[src/rtl/ctrl_pkg.sv]
// Shared definitions for the sequencing control unit: opcodes, FSM states,
// decoder output bundle and parameter defaults.
package ctrl_pkg;

    localparam int IW_DEF     = 9;
    localparam int OPW_DEF    = 4;
    localparam int LD_LAT_DEF = 1;
    localparam int CW_DEF     = 16;

    localparam logic [3:0] OP_LOAD  = 4'h0;
    localparam logic [3:0] OP_MOV   = 4'h1;
    localparam logic [3:0] OP_PULL  = 4'h2;
    localparam logic [3:0] OP_STORE = 4'h3;
    localparam logic [3:0] OP_SHL   = 4'h4;
    localparam logic [3:0] OP_SHR   = 4'h5;
    localparam logic [3:0] OP_ADD   = 4'h6;
    localparam logic [3:0] OP_ADDC  = 4'h7;
    localparam logic [3:0] OP_SUB   = 4'h8;
    localparam logic [3:0] OP_SUBC  = 4'h9;
    localparam logic [3:0] OP_BEQ   = 4'hA;
    localparam logic [3:0] OP_BTR   = 4'hB;
    localparam logic [3:0] OP_GT    = 4'hC;
    localparam logic [3:0] OP_FIRST = 4'hD;
    localparam logic [3:0] OP_LAST  = 4'hE;
    localparam logic [3:0] OP_HALT  = 4'hF;

    typedef enum logic [1:0] {
        ST_IDLE   = 2'd0,
        ST_RUN    = 2'd1,
        ST_LDWAIT = 2'd2,
        ST_HALTED = 2'd3
    } ctrl_state_t;

    // Per-opcode action bundle produced by the decoder, gated by the FSM.
    typedef struct packed {
        logic reg_wr;
        logic mem_wr;
        logic is_load;
        logic set_zc;
        logic set_t;
        logic is_beq;
        logic is_btr;
        logic is_halt;
    } dec_t;

endpackage

[src/rtl/ctrl_dec.sv]
// Combinational opcode decoder for non-immediate instructions.
module ctrl_dec
    import ctrl_pkg::*;
#(
    parameter int OPW = OPW_DEF
) (
    input  logic [OPW-1:0] opcode,
    output dec_t           dec
);

    // Opcode to action bundle; unlisted encodings do nothing.
    always_comb begin
        dec = '0;
        case (opcode)
            OPW'(OP_LOAD):  dec.is_load = 1'b1;
            OPW'(OP_MOV),
            OPW'(OP_PULL):  dec.reg_wr  = 1'b1;
            OPW'(OP_STORE): dec.mem_wr  = 1'b1;
            OPW'(OP_SHL),
            OPW'(OP_SHR),
            OPW'(OP_ADD),
            OPW'(OP_ADDC),
            OPW'(OP_SUB),
            OPW'(OP_SUBC): begin
                dec.reg_wr = 1'b1;
                dec.set_zc = 1'b1;
            end
            OPW'(OP_BEQ):   dec.is_beq  = 1'b1;
            OPW'(OP_BTR):   dec.is_btr  = 1'b1;
            OPW'(OP_GT),
            OPW'(OP_FIRST),
            OPW'(OP_LAST):  dec.set_t   = 1'b1;
            OPW'(OP_HALT):  dec.is_halt = 1'b1;
            default:        dec = '0;
        endcase
    end

endmodule

[src/rtl/ctrl_seq.sv]
// Run/halt sequencer for the accumulator core.
//   state  | meaning
//   IDLE   | after reset, waiting for Start
//   RUN    | executing one instruction per cycle
//   LDWAIT | load in flight, PC held until data returns
//   HALTED | halt retired, Done high, waiting for Start
module ctrl_seq
    import ctrl_pkg::*;
#(
    parameter int IW     = IW_DEF,
    parameter int OPW    = OPW_DEF,
    parameter int LD_LAT = LD_LAT_DEF,
    parameter int CW     = CW_DEF
) (
    input  logic           Clk,
    input  logic           Reset_n,
    input  logic           Start,
    input  logic [IW-1:0]  Instruction,
    input  logic           AluZero,
    input  logic           AluCond,
    input  logic           AluCarry,
    output logic           PcRst,
    output logic           PcEn,
    output logic           BranchTaken,
    output logic [OPW-1:0] AluOp,
    output logic           ImmEn,
    output logic           RegWrEn,
    output logic           MemRdEn,
    output logic           MemWrEn,
    output logic           CarryQ,
    output logic           Done,
    output logic [CW-1:0]  InstCnt
);

    ctrl_state_t state, state_next;
    dec_t        dec;
    logic        z_q, t_q, c_q;
    logic [2:0]  wait_q;
    logic [CW-1:0] cnt_q;
    logic        zc_we, t_we, wait_load, wait_dec, cnt_clr, cnt_inc;
    logic        unused_bits;

    assign AluOp       = Instruction[IW-2 -: OPW];
    assign CarryQ      = c_q;
    assign InstCnt     = cnt_q;
    // Operand bits below the opcode are consumed by the datapath, not here.
    assign unused_bits = ^Instruction[IW-OPW-2:0];

    ctrl_dec #(.OPW(OPW)) u_dec (
        .opcode (AluOp),
        .dec    (dec)
    );

    // Next state and state-gated enables.
    always_comb begin
        state_next  = state;
        PcRst       = 1'b0;
        PcEn        = 1'b0;
        BranchTaken = 1'b0;
        ImmEn       = 1'b0;
        RegWrEn     = 1'b0;
        MemRdEn     = 1'b0;
        MemWrEn     = 1'b0;
        Done        = 1'b0;
        zc_we       = 1'b0;
        t_we        = 1'b0;
        wait_load   = 1'b0;
        wait_dec    = 1'b0;
        cnt_clr     = 1'b0;
        cnt_inc     = 1'b0;
        case (state)
            ST_IDLE: begin
                if (Start) begin
                    state_next = ST_RUN;
                    PcRst      = 1'b1;
                    cnt_clr    = 1'b1;
                end
            end
            ST_RUN: begin
                if (Instruction[IW-1]) begin
                    ImmEn   = 1'b1;
                    RegWrEn = 1'b1;
                    PcEn    = 1'b1;
                end else if (dec.is_halt) begin
                    state_next = ST_HALTED;
                    cnt_inc    = 1'b1;
                end else if (dec.is_load) begin
                    MemRdEn = 1'b1;
                    if (LD_LAT == 0) begin
                        RegWrEn = 1'b1;
                        PcEn    = 1'b1;
                    end else begin
                        state_next = ST_LDWAIT;
                        wait_load  = 1'b1;
                    end
                end else begin
                    PcEn        = 1'b1;
                    RegWrEn     = dec.reg_wr;
                    MemWrEn     = dec.mem_wr;
                    zc_we       = dec.set_zc;
                    t_we        = dec.set_t;
                    // Branches resolve on the registered flags only.
                    BranchTaken = (dec.is_beq & z_q) | (dec.is_btr & t_q);
                end
            end
            ST_LDWAIT: begin
                MemRdEn = 1'b1;
                if (wait_q == 3'd1) begin
                    RegWrEn    = 1'b1;
                    PcEn       = 1'b1;
                    state_next = ST_RUN;
                end else begin
                    wait_dec = 1'b1;
                end
            end
            ST_HALTED: begin
                Done = 1'b1;
                if (Start) begin
                    state_next = ST_RUN;
                    PcRst      = 1'b1;
                    cnt_clr    = 1'b1;
                end
            end
            default: state_next = ST_IDLE;
        endcase
        if (PcEn) cnt_inc = 1'b1;
    end

    // State register.
    always_ff @(posedge Clk) begin
        if (!Reset_n) state <= ST_IDLE;
        else          state <= state_next;
    end

    // Zero/True/Carry condition registers.
    always_ff @(posedge Clk) begin
        if (!Reset_n) begin
            z_q <= 1'b0;
            t_q <= 1'b0;
            c_q <= 1'b0;
        end else begin
            if (zc_we) begin
                z_q <= AluZero;
                c_q <= AluCarry;
            end
            if (t_we) t_q <= AluCond;
        end
    end

    // Load-latency down-counter.
    always_ff @(posedge Clk) begin
        if (!Reset_n)       wait_q <= 3'd0;
        else if (wait_load) wait_q <= 3'(LD_LAT);
        else if (wait_dec)  wait_q <= wait_q - 3'd1;
    end

    // Saturating retired-instruction counter.
    always_ff @(posedge Clk) begin
        if (!Reset_n)                   cnt_q <= '0;
        else if (cnt_clr)               cnt_q <= '0;
        else if (cnt_inc && cnt_q != '1) cnt_q <= cnt_q + 1'b1;
    end

endmodule

[config.mk]
export PLATFORM = asap7
export DESIGN_NAME = ctrl_seq
export DESIGN_NICKNAME = d
export VERILOG_FILES = /design/src/rtl/ctrl_pkg.sv /design/src/rtl/ctrl_dec.sv /design/src/rtl/ctrl_seq.sv
export SDC_FILE = /design/constraint.sdc
export NUM_CORES = 1
export LEC_CHECK = 0
export BUFFER_PORTS_ARGS = -buffer_cell BUFx2_ASAP7_75t_R
export CAP_MARGIN = 30
export CORE_UTILIZATION = 48
export CORNER = TC
export CTS_CLUSTER_DIAMETER = 15
export DETAILED_ROUTE_END_ITERATION = 16
export PLACE_DENSITY_LB_ADDON = 0.08
export REMOVE_ABC_BUFFERS = 1
export SYNTH_ARGS = -nofsm -noshare
export SYNTH_HDL_FRONTEND = slang
export SYNTH_SLANG_ARGS = --single-unit
[constraint.sdc]
# times in ps, capacitances in fF
create_clock -name Clk -period 322 [get_ports Clk]
set_input_delay 48.3 -clock Clk [delete_from_list [all_inputs] [get_ports Clk]]
set_output_delay 48.3 -clock Clk [all_outputs]
set_load 5 [all_outputs]
# Yosys cells after proc, flatten, opt, wreduce, memory -nomap -nowiden
# Cells that the tools add are included.
# word_totals
word_cells	105
regBits	24
out_inout_bits	29
input_bits	15
# op_classes
n_addsub	2
n_eq_ne	24
n_bitwise	4
n_reduce_logical	11
mux	57
# op_table
operator	count
$mux W1	48
$eq A4 B4 Y1 const B	8
$add A16 B1 Y16 const B	1
$eq A4 B3 Y1 const B	4
$ne A16 B16 Y1 const B	1
$mux W2	5
$eq A4 B2 Y1 const B	2
$reduce_or A8 Y1	1
$pmux W1 S2	3
$pmux W2 S3	1
$reduce_or A2 Y1	3
$reduce_or A6 Y1	1
$eq A2 B2 Y1 const B	2
$eq A4 B1 Y1 const B	1
$logic_not A4 Y1	1
$ne A2 B2 Y1 const B	2
$reduce_and A4 Y1	1
$eq A3 B1 Y1 const B	1
$ne A3 B3 Y1 const B	1
$reduce_or A3 Y1	1
$sub A3 B1 Y3 const B	1
$and A1 B1 Y1	2
$eq A2 B1 Y1 const B	1
$logic_not A2 Y1	1
other kinds (5)	5

# Longest topological paths before layout
# Gate-level depths: netlist of run 1.
# logic_depth
ltp_word	8
depth_mapped	8
depth_no_buf	6

# By module
# A second synthesis of run 1 with hierarchy kept.
# hier_totals
hier_cells	173
area_unflattened_um2	20.441
# modules_own_cells
module	cells_per_inst	area_per_inst_um2	seq_area_each_um2	instances
ctrl_seq	156	18.823	6.998	1
ctrl_dec	17	1.618	0.000	1

# Worst setup path before layout of run 1
# OpenSTA, ideal clock, no wires.
# synth_timing
path_kind	reg2reg
from	register cnt_q[2], in the netlist InstCnt[2]
to	register cnt_q[14], in the netlist InstCnt[14]
path_buffers	0
period_less_slack_ps	329.1
required_time_ps	301.8
path_stages_with_launch	7
setup_slack_ps	-7.1
arrival_time_ps	309.0
setup_time_ps	20.2
path_cell_list	DFFHQNx1 > OR5x2 > OR3x2 > OR3x1 > OR5x1 > OAI21x1 > AND3x2
# synth_via
elab_chain_len	2
elab_cells_between_ends	3
cone_classes	add/sub: 1; eq/ne: 1; reduce/logical: 1
# synth_rtl
item	line	text
from (decl)	ctrl_seq.sv:39	logic [CW-1:0] cnt_q;
from (signal assigned)	ctrl_seq.sv:161	else if (cnt_inc && cnt_q != '1) cnt_q <= cnt_q + 1'b1;
parallel branches: the longest is 2 deep, another holds $add A16 B1 Y16	-	
# Several ways; the timed one is not identified.
# A chain may end at the register's enable or synchronous reset.

# Final worst setup path of run 1
# Same ends and word-level chain as after synthesis.

==> impl_results.md, run 1 <==
* Status: finished, final reports clean
* NumNets Final at 244
* M3 wire length at 189 um
* CP Class: flop to flop
* DR iter-0 viols at 27
* Register-to-Register Setup Slack at 10 ps
* Peak fanout along the critical path at 5
* Routed WL at 407 um
* Via density at 6.339
* R2R Path Start: InstCnt[2]$_SDFFE_PP0P_
* PwrDens at 9607 nW/um^2
* Clock sinks at 24
* Kind of start point of the critical path: flop
* Vias in the first global route at 1652
* Final Critical Period at 312.2 ps
* Max Freq at 3.203 GHz
* Top area cells in the synthesized netlist: DFFHQNx1 (34%), INVx1 (6.6%), OA211x2 (6.2%), NAND2x1 (5.1%), AO21x1 (4.7%)
* Final period util at 0.9695
* Slew @ Worst Pin at 87.92 ps
* ANT nets after route at 0
* Seq/Total Area, Yosys at 0.3390
* Final setup fails at 0
* WL M4 at 29 um
* Clock-pin slew on the worst setup and hold paths at 43 ps
* Final Util at 0.6471
* Tot Pwr at 250.2 uW
* Final hold violations at 0
* WP data required at 361 ps
* Hold/Removal Path Class: primary input to flop
* RR Endpoint: InstCnt[14]$_SDFFE_PP0P_
* Drt pass-1 iters at 2
* Synth Instances at 177
* Worst Setup EP: InstCnt[14]$_SDFFE_PP0P_
* Yosys top cell area share at 0.3390
* CP max stage cell: OR5x2
* Starting density of the core at 0.5130
* Detailed Place HPWL at 335.3 um
* Synth area leader: DFFHQNx1
* Setup WS post-layout at 9.829 ps
* Critical Path AT at 351 ps
* CTS tree: done
* #FFs+latches synth at 24
* CP delay by family, top: simple AND/OR/NAND/NOR gates
* Rel. slew slack at 0.7253
* First-pass GRT wire length at 693 um
* Share of cells above drive strength 1 at 0.4605
* Hold depth at 2
* Congestion Overflow GR at 0
* Avg Cell Area, Syn at 0.1166 um^2
* CP Capture Type: flop
* GRT Resource Usage Total at 0.06955
* Ant diodes at 0
* I/O pin cnt at 44
* Clock Skew at 5.985 ps
* TritonCTS buffer count at 3
* Worst vdd ir at 3655 uV
* Via count at 1737
* Pleak at 25.32 nW
* R2R cell count at 6
* Worst setup startpoint: InstCnt[2]$_SDFFE_PP0P_
* I/O Buffers at 39
* Pin count of the biggest net entering global routing at 15
* GP Congestion at 0.5159
* Yosys warns at 1
* Wire length on M2 at 165 um
* Number of max-cap violations at 0
* Buf/Inv on CP at 0
* Chip width at 8.558 um
* Yosys cell types at 30
* Max-slew violations at 0
* CP cell instances: OR5x2 -> OR3x2 -> OR3x1 -> OR5x1 -> OAI21x1 -> AND3x2
* DRC at 0
* Worst skew pair latency at 51 ps
* RSZ-0062 raised after global routing: no
* CP max stage delay at 61 ps
* Netlist Area Pre-Place at 20.65 um^2
* Die height at 8.558 um
* Routed len/inst at 1.485 um
* Filler instances at 232
* Place WS at 12.31 ps
* Htree depth at 1
* CTS Root Cell: BUFx2
* P&R area growth vs syn at 26.13%
* FP Rows at 23
* DIE AREA at 73.24 um^2
* # hold bufs at CTS at 0
* Core Box Area at 40.24 um^2
* Critical path depth in cells at 6
* Clock buffer depth at 2
what timing repair did:
action,4_1_cts,5_1_grt
gates resized for setup,1,4
setup buffers,1,2
endpoints found under the setup margin,1,3
pin swaps,0,2
metrics by stage:
step / cells / instance area, um^2 / TNS (ps) / hold slack, ps
after floorplan: 170 / 20.14 / -11.58 / 50.15
after global placement: 267 / 25.37 / 0 / 57.54
after detailed placement: 267 / 25.37 / 0 / 59.47
after CTS: 272 / 25.81 / 0 / 19.21
after global routing: 274 / 26.04 / 0 / 17.64
final: 274 / 26.04 / 0 / 19.45
cell usage in the layout (no fill, tap or decap), types with 2 or more instances in the layout:
cell,n
AND2x2,8
AND3x1,8
AND3x2,2
AND4x1,4
AO21x1,11
AOI21x1,4
BUFx2,41
BUFx3,16
DFFHQNx1,23
INVx1,29
INVx2,2
NAND2x1,12
NOR2x1,6
OA211x2,11
OA21x2,8
OAI21x1,7
OR2x2,7
OR3x1,9
OR3x2,2
OR4x1,3
XNOR2x2,2
synthesized netlist by cell type (all sizes together):
| master | instances |
|---|---|
| AND4 | 4 |
| DFFHQN | 24 |
| OR4 | 4 |
| AOI21 | 4 |
| AND3 | 10 |
| AO31 | 1 |
| OR3 | 11 |
| AND5 | 1 |
| AO32 | 1 |
| OA211 | 11 |
| BUF | 7 |
| OAI21 | 7 |
| AO221 | 1 |
| AO21 | 11 |
| OR5 | 2 |
| AOI221 | 1 |
| AND2 | 8 |
| INV | 31 |
| NAND2 | 12 |
| XNOR2 | 2 |
| AOI211 | 1 |
| OR2 | 8 |
| NOR2 | 6 |
| NOR3 | 1 |
| OA21 | 8 |
kinds of logic (layout without fill, tap and decap cells):
kind of cell | Yosys count | count (layout) | share of synthesized area
flops | 24 | 24 | 0.3390
xor+xnor | 2 | 2 | 0.01554
buf+inv | 38 | 89 | 0.09040
compound gates | 46 | 46 | 0.2528
simple gates | 67 | 67 | 0.3023
how the worst min path moves through the flow:
stage | startpoint | endpoint | slack [ps]
floorplan | Reset_n | wait_q[2]$_SDFFE_PP0P_ | 50
global placement | InstCnt[15]$_SDFFE_PP0P_ | InstCnt[15]$_SDFFE_PP0P_ | 58
detailed placement | InstCnt[15]$_SDFFE_PP0P_ | InstCnt[15]$_SDFFE_PP0P_ | 59
CTS | Reset_n | wait_q[2]$_SDFFE_PP0P_ | 19
global route | Reset_n | wait_q[2]$_SDFFE_PP0P_ | 18
finish | Reset_n | wait_q[2]$_SDFFE_PP0P_ | 19
metal layers:
layer,global-route usage,part of all wire,up-vias
M7,0,0,-
M2,0.1511,0.41,906
M5,0.03207,0.057,0
M1,-,-,706
M6,0,0,0
M3,0.1343,0.46,94
M4,0.02137,0.071,31
layout make-up:
type	count	area (um^2)	share of cell area
clock buffers	4	0.3353	0.01288
inverters	31	1.385	0.05319
flip-flops and latches	24	7.013	0.2693
well taps	46	1.341	0.05151
repair buffers	54	4.170	0.1601
multi-input cells	115	11.80	0.4530
worst reg2reg max path, stage by stage, from the launching register on:
cell      delay (ps)
DFFHQNx1          60
OR5x2             61
OR3x2             39
OR3x1             40
OR5x1             56
OAI21x1           15
AND3x2            28
sequential cells by signal (all words and copies together) (netlist names):
| register | flops |
|---|---|
| InstCnt | 16 |
| wait_q | 3 |
| state | 2 |
| CarryQ | 1 |
| t_q | 1 |
| z_q | 1 |
power breakdown:
part	leakage (nW)	internal [mW]	switching (mW)
logic	19.6	0.0452	0.0599
registers	5.34	0.0982	0.00485
clock network	0.341	0.0153	0.0267
total	25.3	0.159	0.0914
Power figures use the tool's default switching activity.
==> run 2: changes to the inputs <==
- CORE_UTILIZATION: 48 -> 55
- SETUP_SLACK_MARGIN: not set -> 20.0
- clock period: 322 -> 380 ps (I/O delays scaled with it)
==> run 2 against run 1 <==
Against the previous run:
- global-route usage up 0.38 points
- largest cell class unchanged
- worst hold slack gained 8.7 ps
- flip-flop and latch count unchanged
- power shrank 20%
- first-iteration DRC count is 93% higher
- register-to-register slack better by 23 ps
- count of clock-buffer cells in the layout decreased by 1
- sequential power decreased by 14%
- clock power fell by 22%
- setup slack improved by 18 ps
==> impl_results.md, run 2 (same netlist as run 1, synthesis figures left out) <==
* DR iter-0 viols at 52 (+93%)
* Combinational Power Share at 0.398 (-0.022)
* Core Box Area at 35.93 um^2 (-11%)
* Via count at 1641 (-5.5%)
* Kind of start point of the critical path: flop
* Hold Slack at 28.18 ps (+8.726 ps)
* Final period util at 0.9261
* Clock network power share at 0.163 (-0.005)
* Number of max-cap violations at 0 (unchanged)
* Final hold violations at 0 (unchanged)
* Register-to-Register Setup Slack at 33 ps (+23 ps)
* Starting density of the core at 0.5747 (+0.06164)
* Drt pass-1 iters at 3 (+1)
* DRC at 0 (unchanged)
* ANT nets after route at 0 (unchanged)
* M3 Resource Use GR at 0.1626 (+0.02833)
* GP Congestion at 0.5163 (about the same)
* Rel. slew slack at 0.6730 (-0.05225)
* First-pass GRT wire length at 649 um (-6.3%)
* RSZ-0062 raised after global routing: no
* Worst skew pair latency at 50 ps (about the same)
* GRT Resource Usage Total at 0.07336 (+0.003812)
* Congestion Overflow GR at 0 (unchanged)
* Critical Path AT at 295 ps (-56 ps)
* M4 Use GR at 0.02934 (+0.007968)
* Max-slew violations at 0 (unchanged)
* Clock Skew at 5.994 ps (+0.009570 ps)
* NumNets Final at 230 (-5.7%)
* Worst setup startpoint: state[0]$_SDFFE_PN0P_
* Filler instances at 216 (-6.9%)
* Peak fanout along the critical path at 6 (+1)
* Routed WL at 395 um (-2.9%)
* CP Class: flop to output pin
* CTS tree: done
* Share of cells above drive strength 1 at 0.4065 (-0.05398)
* Pint at 124.1 uW (-22%)
* Htree depth at 1 (unchanged)
* Vias in the first global route at 1622 (-1.8%)
* Clock-pin slew on the worst setup and hold paths at 44 ps (+2 ps)
* Most frequent cells in the layout: BUFx2 (42), INVx1 (31), DFFHQNx1 (24)
* CP Capture Type: output pin
* CP max stage delay at 80 ps (+19 ps)
* Status: finished, final reports clean
* # hold bufs at CTS at 0 (unchanged)
* TritonCTS buffer count at 3 (unchanged)
* Ant diodes at 0 (unchanged)
* Net Switching at 76.97 uW (-16%)
* Final setup fails at 0 (unchanged)
* Chip width at 8.126 um (-5.0%)
* Tot Pwr at 201.1 uW (-20%)
* RR Endpoint: InstCnt[14]$_SDFFE_PP0P_
* TNS Setup at 0 ps (unchanged)
* CTS Root Cell: BUFx2
* Final Util at 0.6859 (+0.03878)
* Final Critical Period at 351.9 ps
* Sw Ratio at 0.3827 (+0.01724)
* Die height at 8.126 um (-5.0%)
* CTS resizes at 0 (-1)
* Setup WS post-layout at 28.07 ps (+18.24 ps)
* FP Rows at 22 (-4.3%)
* Pin count of the biggest net entering global routing at 15 (unchanged)
* Clock buffer depth at 2 (unchanged)
* Detailed Place HPWL at 318.1 um (-5.1%)
* P&R area growth vs syn at 19.35%
* Routed len/inst at 1.531 um (+3.1%)
* Clock sinks at 24 (unchanged)
* Commonest non-fill, non-tap cell in the layout: BUFx2
* Buf/Inv on CP at 2 (+2)
* Max Freq at 2.841 GHz
* Grt peak-use layer: M3
* Via density at 6.360 (+0.33%)
* I/O pin cnt at 44 (unchanged)
* Critical path depth in cells at 5 (-1)
* CP cell instances: INVx1 -> AND2x2 -> OA211x2 -> AO221x1 -> BUFx2
* DIE AREA at 66.03 um^2 (-9.8%)
* CP delay by family, top: flip-flops
* I/O Buffers at 39 (unchanged)
* Post-CTS Setup Bufs at 0 (-1)
* WP data required at 323 ps (-38 ps)
* R2R cell count at 6 (unchanged)
* Worst vdd ir at 2933 uV (-20%)
* Place WS at 39.28 ps (+26.97 ps)
* Slew @ Worst Pin at 104.6 ps (+16.72 ps)
* Pleak at 22.59 nW (-11%)
* Worst Setup EP: RegWrEn
* Reg power frac at 0.439 (+0.027)
* PwrDens at 8161 nW/um^2 (-15%)
* Grt M2 use at 0.1439 (-0.007249)
* Hold/Removal Path Class: primary input to flop
* R2R Path Start: InstCnt[2]$_SDFFE_PP0P_
* CP max stage cell: DFFHQNx1
* Max reg flops at 16 (unchanged)
run 2: routing by layer:
layer  up-vias  share of wire  wire (um)
M1         678              -          -
M2         868           0.36        143
M3          77           0.52        206
M4          18          0.091         36
M5           0          0.023          9
M6           0              0          0
M7           -              0          0
run 2: worst min-delay path by stage:
stage / from / endpoint / slack (ps) / cells after the start
floorplan: InstCnt[15]$_SDFFE_PP0P_ / InstCnt[15]$_SDFFE_PP0P_ / 55 / 1
global placement: InstCnt[15]$_SDFFE_PP0P_ / InstCnt[15]$_SDFFE_PP0P_ / 58 / 1
detailed placement: InstCnt[15]$_SDFFE_PP0P_ / InstCnt[15]$_SDFFE_PP0P_ / 58 / 1
CTS: Reset_n / wait_q[2]$_SDFFE_PP0P_ / 29 / 2
global route: Reset_n / wait_q[2]$_SDFFE_PP0P_ / 28 / 2
finish: Reset_n / wait_q[2]$_SDFFE_PP0P_ / 28 / 2
run 2: final cells by class:
cell class	count	area, um^2	area share
tap	44	1.283	0.05207
sequential	24	6.998	0.2840
clock inverter	1	0.07290	0.002959
inverter	31	1.356	0.05503
clock buffer	3	0.2187	0.008876
multi-input combinational	115	11.78	0.4781
timing repair buffer	40	2.931	0.1189
run 2: power groups by stage:
stage	Clock [mW]	Sequential (mW)	Combinational, mW
floorplan	0	0.0923	0.0605
global placement	0	0.0915	0.0787
detailed placement	0	0.0917	0.0799
CTS	0.0331	0.0882	0.0800
global route	0.0346	0.0887	0.0834
finish	0.0328	0.0882	0.0801
run 2: through the flow:
stage / instances / instance area, um^2
floorplan: 170 / 20.14
global placement: 254 / 24.35
detailed placement: 254 / 24.35
CTS: 258 / 24.64
global route: 258 / 24.64
finish: 258 / 24.64
==> run 3: changes to the inputs <==
- CORE_UTILIZATION: 55 -> 50
- RECOVER_POWER: not set -> 50
==> run 3 against run 2 <==
Against the previous run:
- power is 2.0% higher
- critical path type is now flop to flop
- worst hold slack worse by 0.91 ps
- critical path depth is 1 higher
- flip-flop and latch count stayed put
- sequential power hardly changed
- largest cell class unchanged
==> impl_results.md, run 3 (same netlist as run 1, synthesis figures left out) <==
* Kind of start point of the critical path: flop
* # hold bufs at CTS at 0 (unchanged)
* Htree depth at 1 (unchanged)
* Combinational Power Share at 0.393 (-0.005)
* P&R area growth vs syn at 20.20%
* Sequential cell area at 6.998 um^2 (unchanged)
* First-pass GRT wire length at 655 um (+0.92%)
* Clock network power share at 0.178 (+0.015)
* Detailed Place HPWL at 319.6 um (+0.47%)
* CP delay by family, top: simple AND/OR/NAND/NOR gates
* Net Switching at 76.81 uW (-0.20%)
* Drt pass-1 iters at 2 (-1)
* Routed len/inst at 1.548 um (+1.1%)
* Pint at 128.2 uW (+3.3%)
* Final non-filler cell total at 261 (+1.2%)
* Clock Skew at 5.596 ps (-0.3980 ps)
* Final hold violations at 0 (unchanged)
* Via count at 1650 (+0.55%)
* RSZ-0062 raised after global routing: no
* CP Capture Type: flop
* Worst skew pair latency at 51 ps (about the same)
* Final setup fails at 0 (unchanged)
* Max Freq at 2.889 GHz (+1.7%)
* I/O pin cnt at 44 (unchanged)
* Grt peak-use layer: M2
* Final period util at 0.9107 (-0.01540)
* Vias in the first global route at 1563 (-3.6%)
* M4 Use GR at 0.03181 (+0.002474)
* CP cell instances: OR5x2 -> OR3x2 -> OR3x1 -> OR5x1 -> OAI21x1 -> AND3x2
* CP max stage delay at 72 ps (-8 ps)
* Sw Ratio at 0.3746 (-0.008193)
* TritonCTS buffer count at 3 (unchanged)
* M3 Resource Use GR at 0.1394 (-0.02317)
* Peak fanout along the critical path at 6 (unchanged)
* Number of max-cap violations at 0 (unchanged)
* Status: finished, final reports clean
* FP Rows at 23 (+4.5%)
* ANT nets after route at 0 (unchanged)
* Chip width at 8.425 um (+3.7%)
* NumNets Final at 231 (+0.43%)
* DR iter-0 viols at 40 (-23%)
* CTS Root Cell: BUFx2
* Core Box Area at 39.57 um^2 (+10%)
* DRC at 0 (unchanged)
* GP Congestion at 0.5206 (+0.83%)
* Buf/Inv on CP at 0 (-2)
* Clock sinks at 24 (unchanged)
* Critical Path AT at 385 ps (+90 ps)
* TNS Setup at 0 ps (unchanged)
* Pin count of the biggest net entering global routing at 15 (unchanged)
* Reg power frac at 0.429 (-0.010)
* Slew @ Worst Pin at 104.8 ps (+0.1821 ps)
* DIE AREA at 70.98 um^2 (+7.5%)
* GRT Resource Usage Total at 0.07277 (-0.0005872)
* Share of cells above drive strength 1 at 0.4093 (+0.002760)
* Die height at 8.425 um (+3.7%)
* Worst vdd ir at 2882 uV (-1.7%)
* Filler instances at 237 (+9.7%)
* Hold/Removal Path Class: primary input to flop
* CP Class: flop to flop
* PwrDens at 8264 nW/um^2 (+1.3%)
* Ant diodes at 0 (unchanged)
* Clock buffer depth at 2 (unchanged)
* Multi-input gate area at 11.78 um^2 (unchanged)
* Inst Count DP at 256 (+0.79%)
* CTS tree: done
* Starting density of the core at 0.5217 (-0.05294)
* Pleak at 22.73 nW (+0.61%)
* CP max stage cell: DFFHQNx1
* Final Critical Period at 346.1 ps (-5.850 ps)
* Congestion Overflow GR at 0 (unchanged)
* Rel. slew slack at 0.6724 (about the same)
* WP data required at 419 ps (+96 ps)
* Most frequent cells in the layout: BUFx2 (43), INVx1 (31), DFFHQNx1 (24)
* Grt M2 use at 0.1565 (+0.01264)
* Max-slew violations at 0 (unchanged)
* Via density at 6.322 (-0.61%)
* Routed WL at 404 um (+2.3%)
* Commonest non-fill, non-tap cell in the layout: BUFx2
* Max reg flops at 16 (unchanged)
* Clock-pin slew on the worst setup and hold paths at 44 ps (about the same)
* I/O Buffers at 39 (unchanged)
[run 3: cell types whose count changed in the layout (fill, tap and decap cells not counted), sizes merged]
cell	before	now
BUF	43	45
INV	32	31
[run 3: worst reg2reg max path, stage by stage (launching register included)]
cell      delay (ps)
DFFHQNx1          72
OR5x2             70
OR3x2             49
OR3x1             44
OR5x1             56
OAI21x1           15
AND3x2            28
[run 3: path summary, 6_finish.rpt]
check | from | to | slack [ps] | cells past startpoint
setup / recovery | InstCnt[2]$_SDFFE_PP0P_ | InstCnt[14]$_SDFFE_PP0P_ | 34 | 6
hold / removal | Reset_n | wait_q[2]$_SDFFE_PP0P_ | 27 | 2
setup reg to reg | InstCnt[2]$_SDFFE_PP0P_ | InstCnt[14]$_SDFFE_PP0P_ | 34 | 6
hold reg to reg | InstCnt[15]$_SDFFE_PP0P_ | InstCnt[15]$_SDFFE_PP0P_ | 57 | 1
[run 3: layer usage]
| metal | vias to the layer above | wire length (um) | share of wire |
|---|---|---|---|
| M7 | - | 0 | 0 |
| M6 | 0 | 0 | 0 |
| M5 | 0 | 23 | 0.057 |
| M4 | 23 | 44 | 0.11 |
| M3 | 97 | 182 | 0.45 |
| M2 | 850 | 153 | 0.38 |
| M1 | 680 | - | - |
[run 3: power groups by stage]
stage	registers [mW]	logic (mW)	clock network (mW)
2_1_floorplan	0.0923	0.0605	0
3_3_place_gp	0.0915	0.0792	0
3_5_place_dp	0.0918	0.0798	0
4_1_cts	0.0882	0.0800	0.0372
5_1_grt	0.0883	0.0844	0.0393
6_report	0.0879	0.0806	0.0365
[run 3: cell type report]
class	count	share of cell area
multi-input cells	115	0.4747
flip-flops and latches	24	0.2820
repair buffers	41	0.1210
inverters	31	0.05464
well taps	46	0.05405
clock buffers	4	0.01351
[run 3: stage by stage]
step / util / total power, mW / worst slack (ps) / hold WS, ps / area [um^2]
after floorplan: - / 0.1528 / 50.84 / 55.27 / 20.14
after global routing: 0.6271 / 0.2120 / 23.55 / 26.07 / 24.82
after detailed placement: 0.6168 / 0.1716 / 37.72 / 58.37 / 24.41
after CTS: 0.6253 / 0.2054 / 28.56 / 27.38 / 24.74
final: 0.6271 / 0.2051 / 33.92 / 27.27 / 24.82
after global placement: 0.6168 / 0.1707 / 41.38 / 57.78 / 24.41
[run 3: repair_timing]
item,CTS,global route
setup buffers,0,1
endpoints found under the setup margin,0,1
resized for setup,0,0
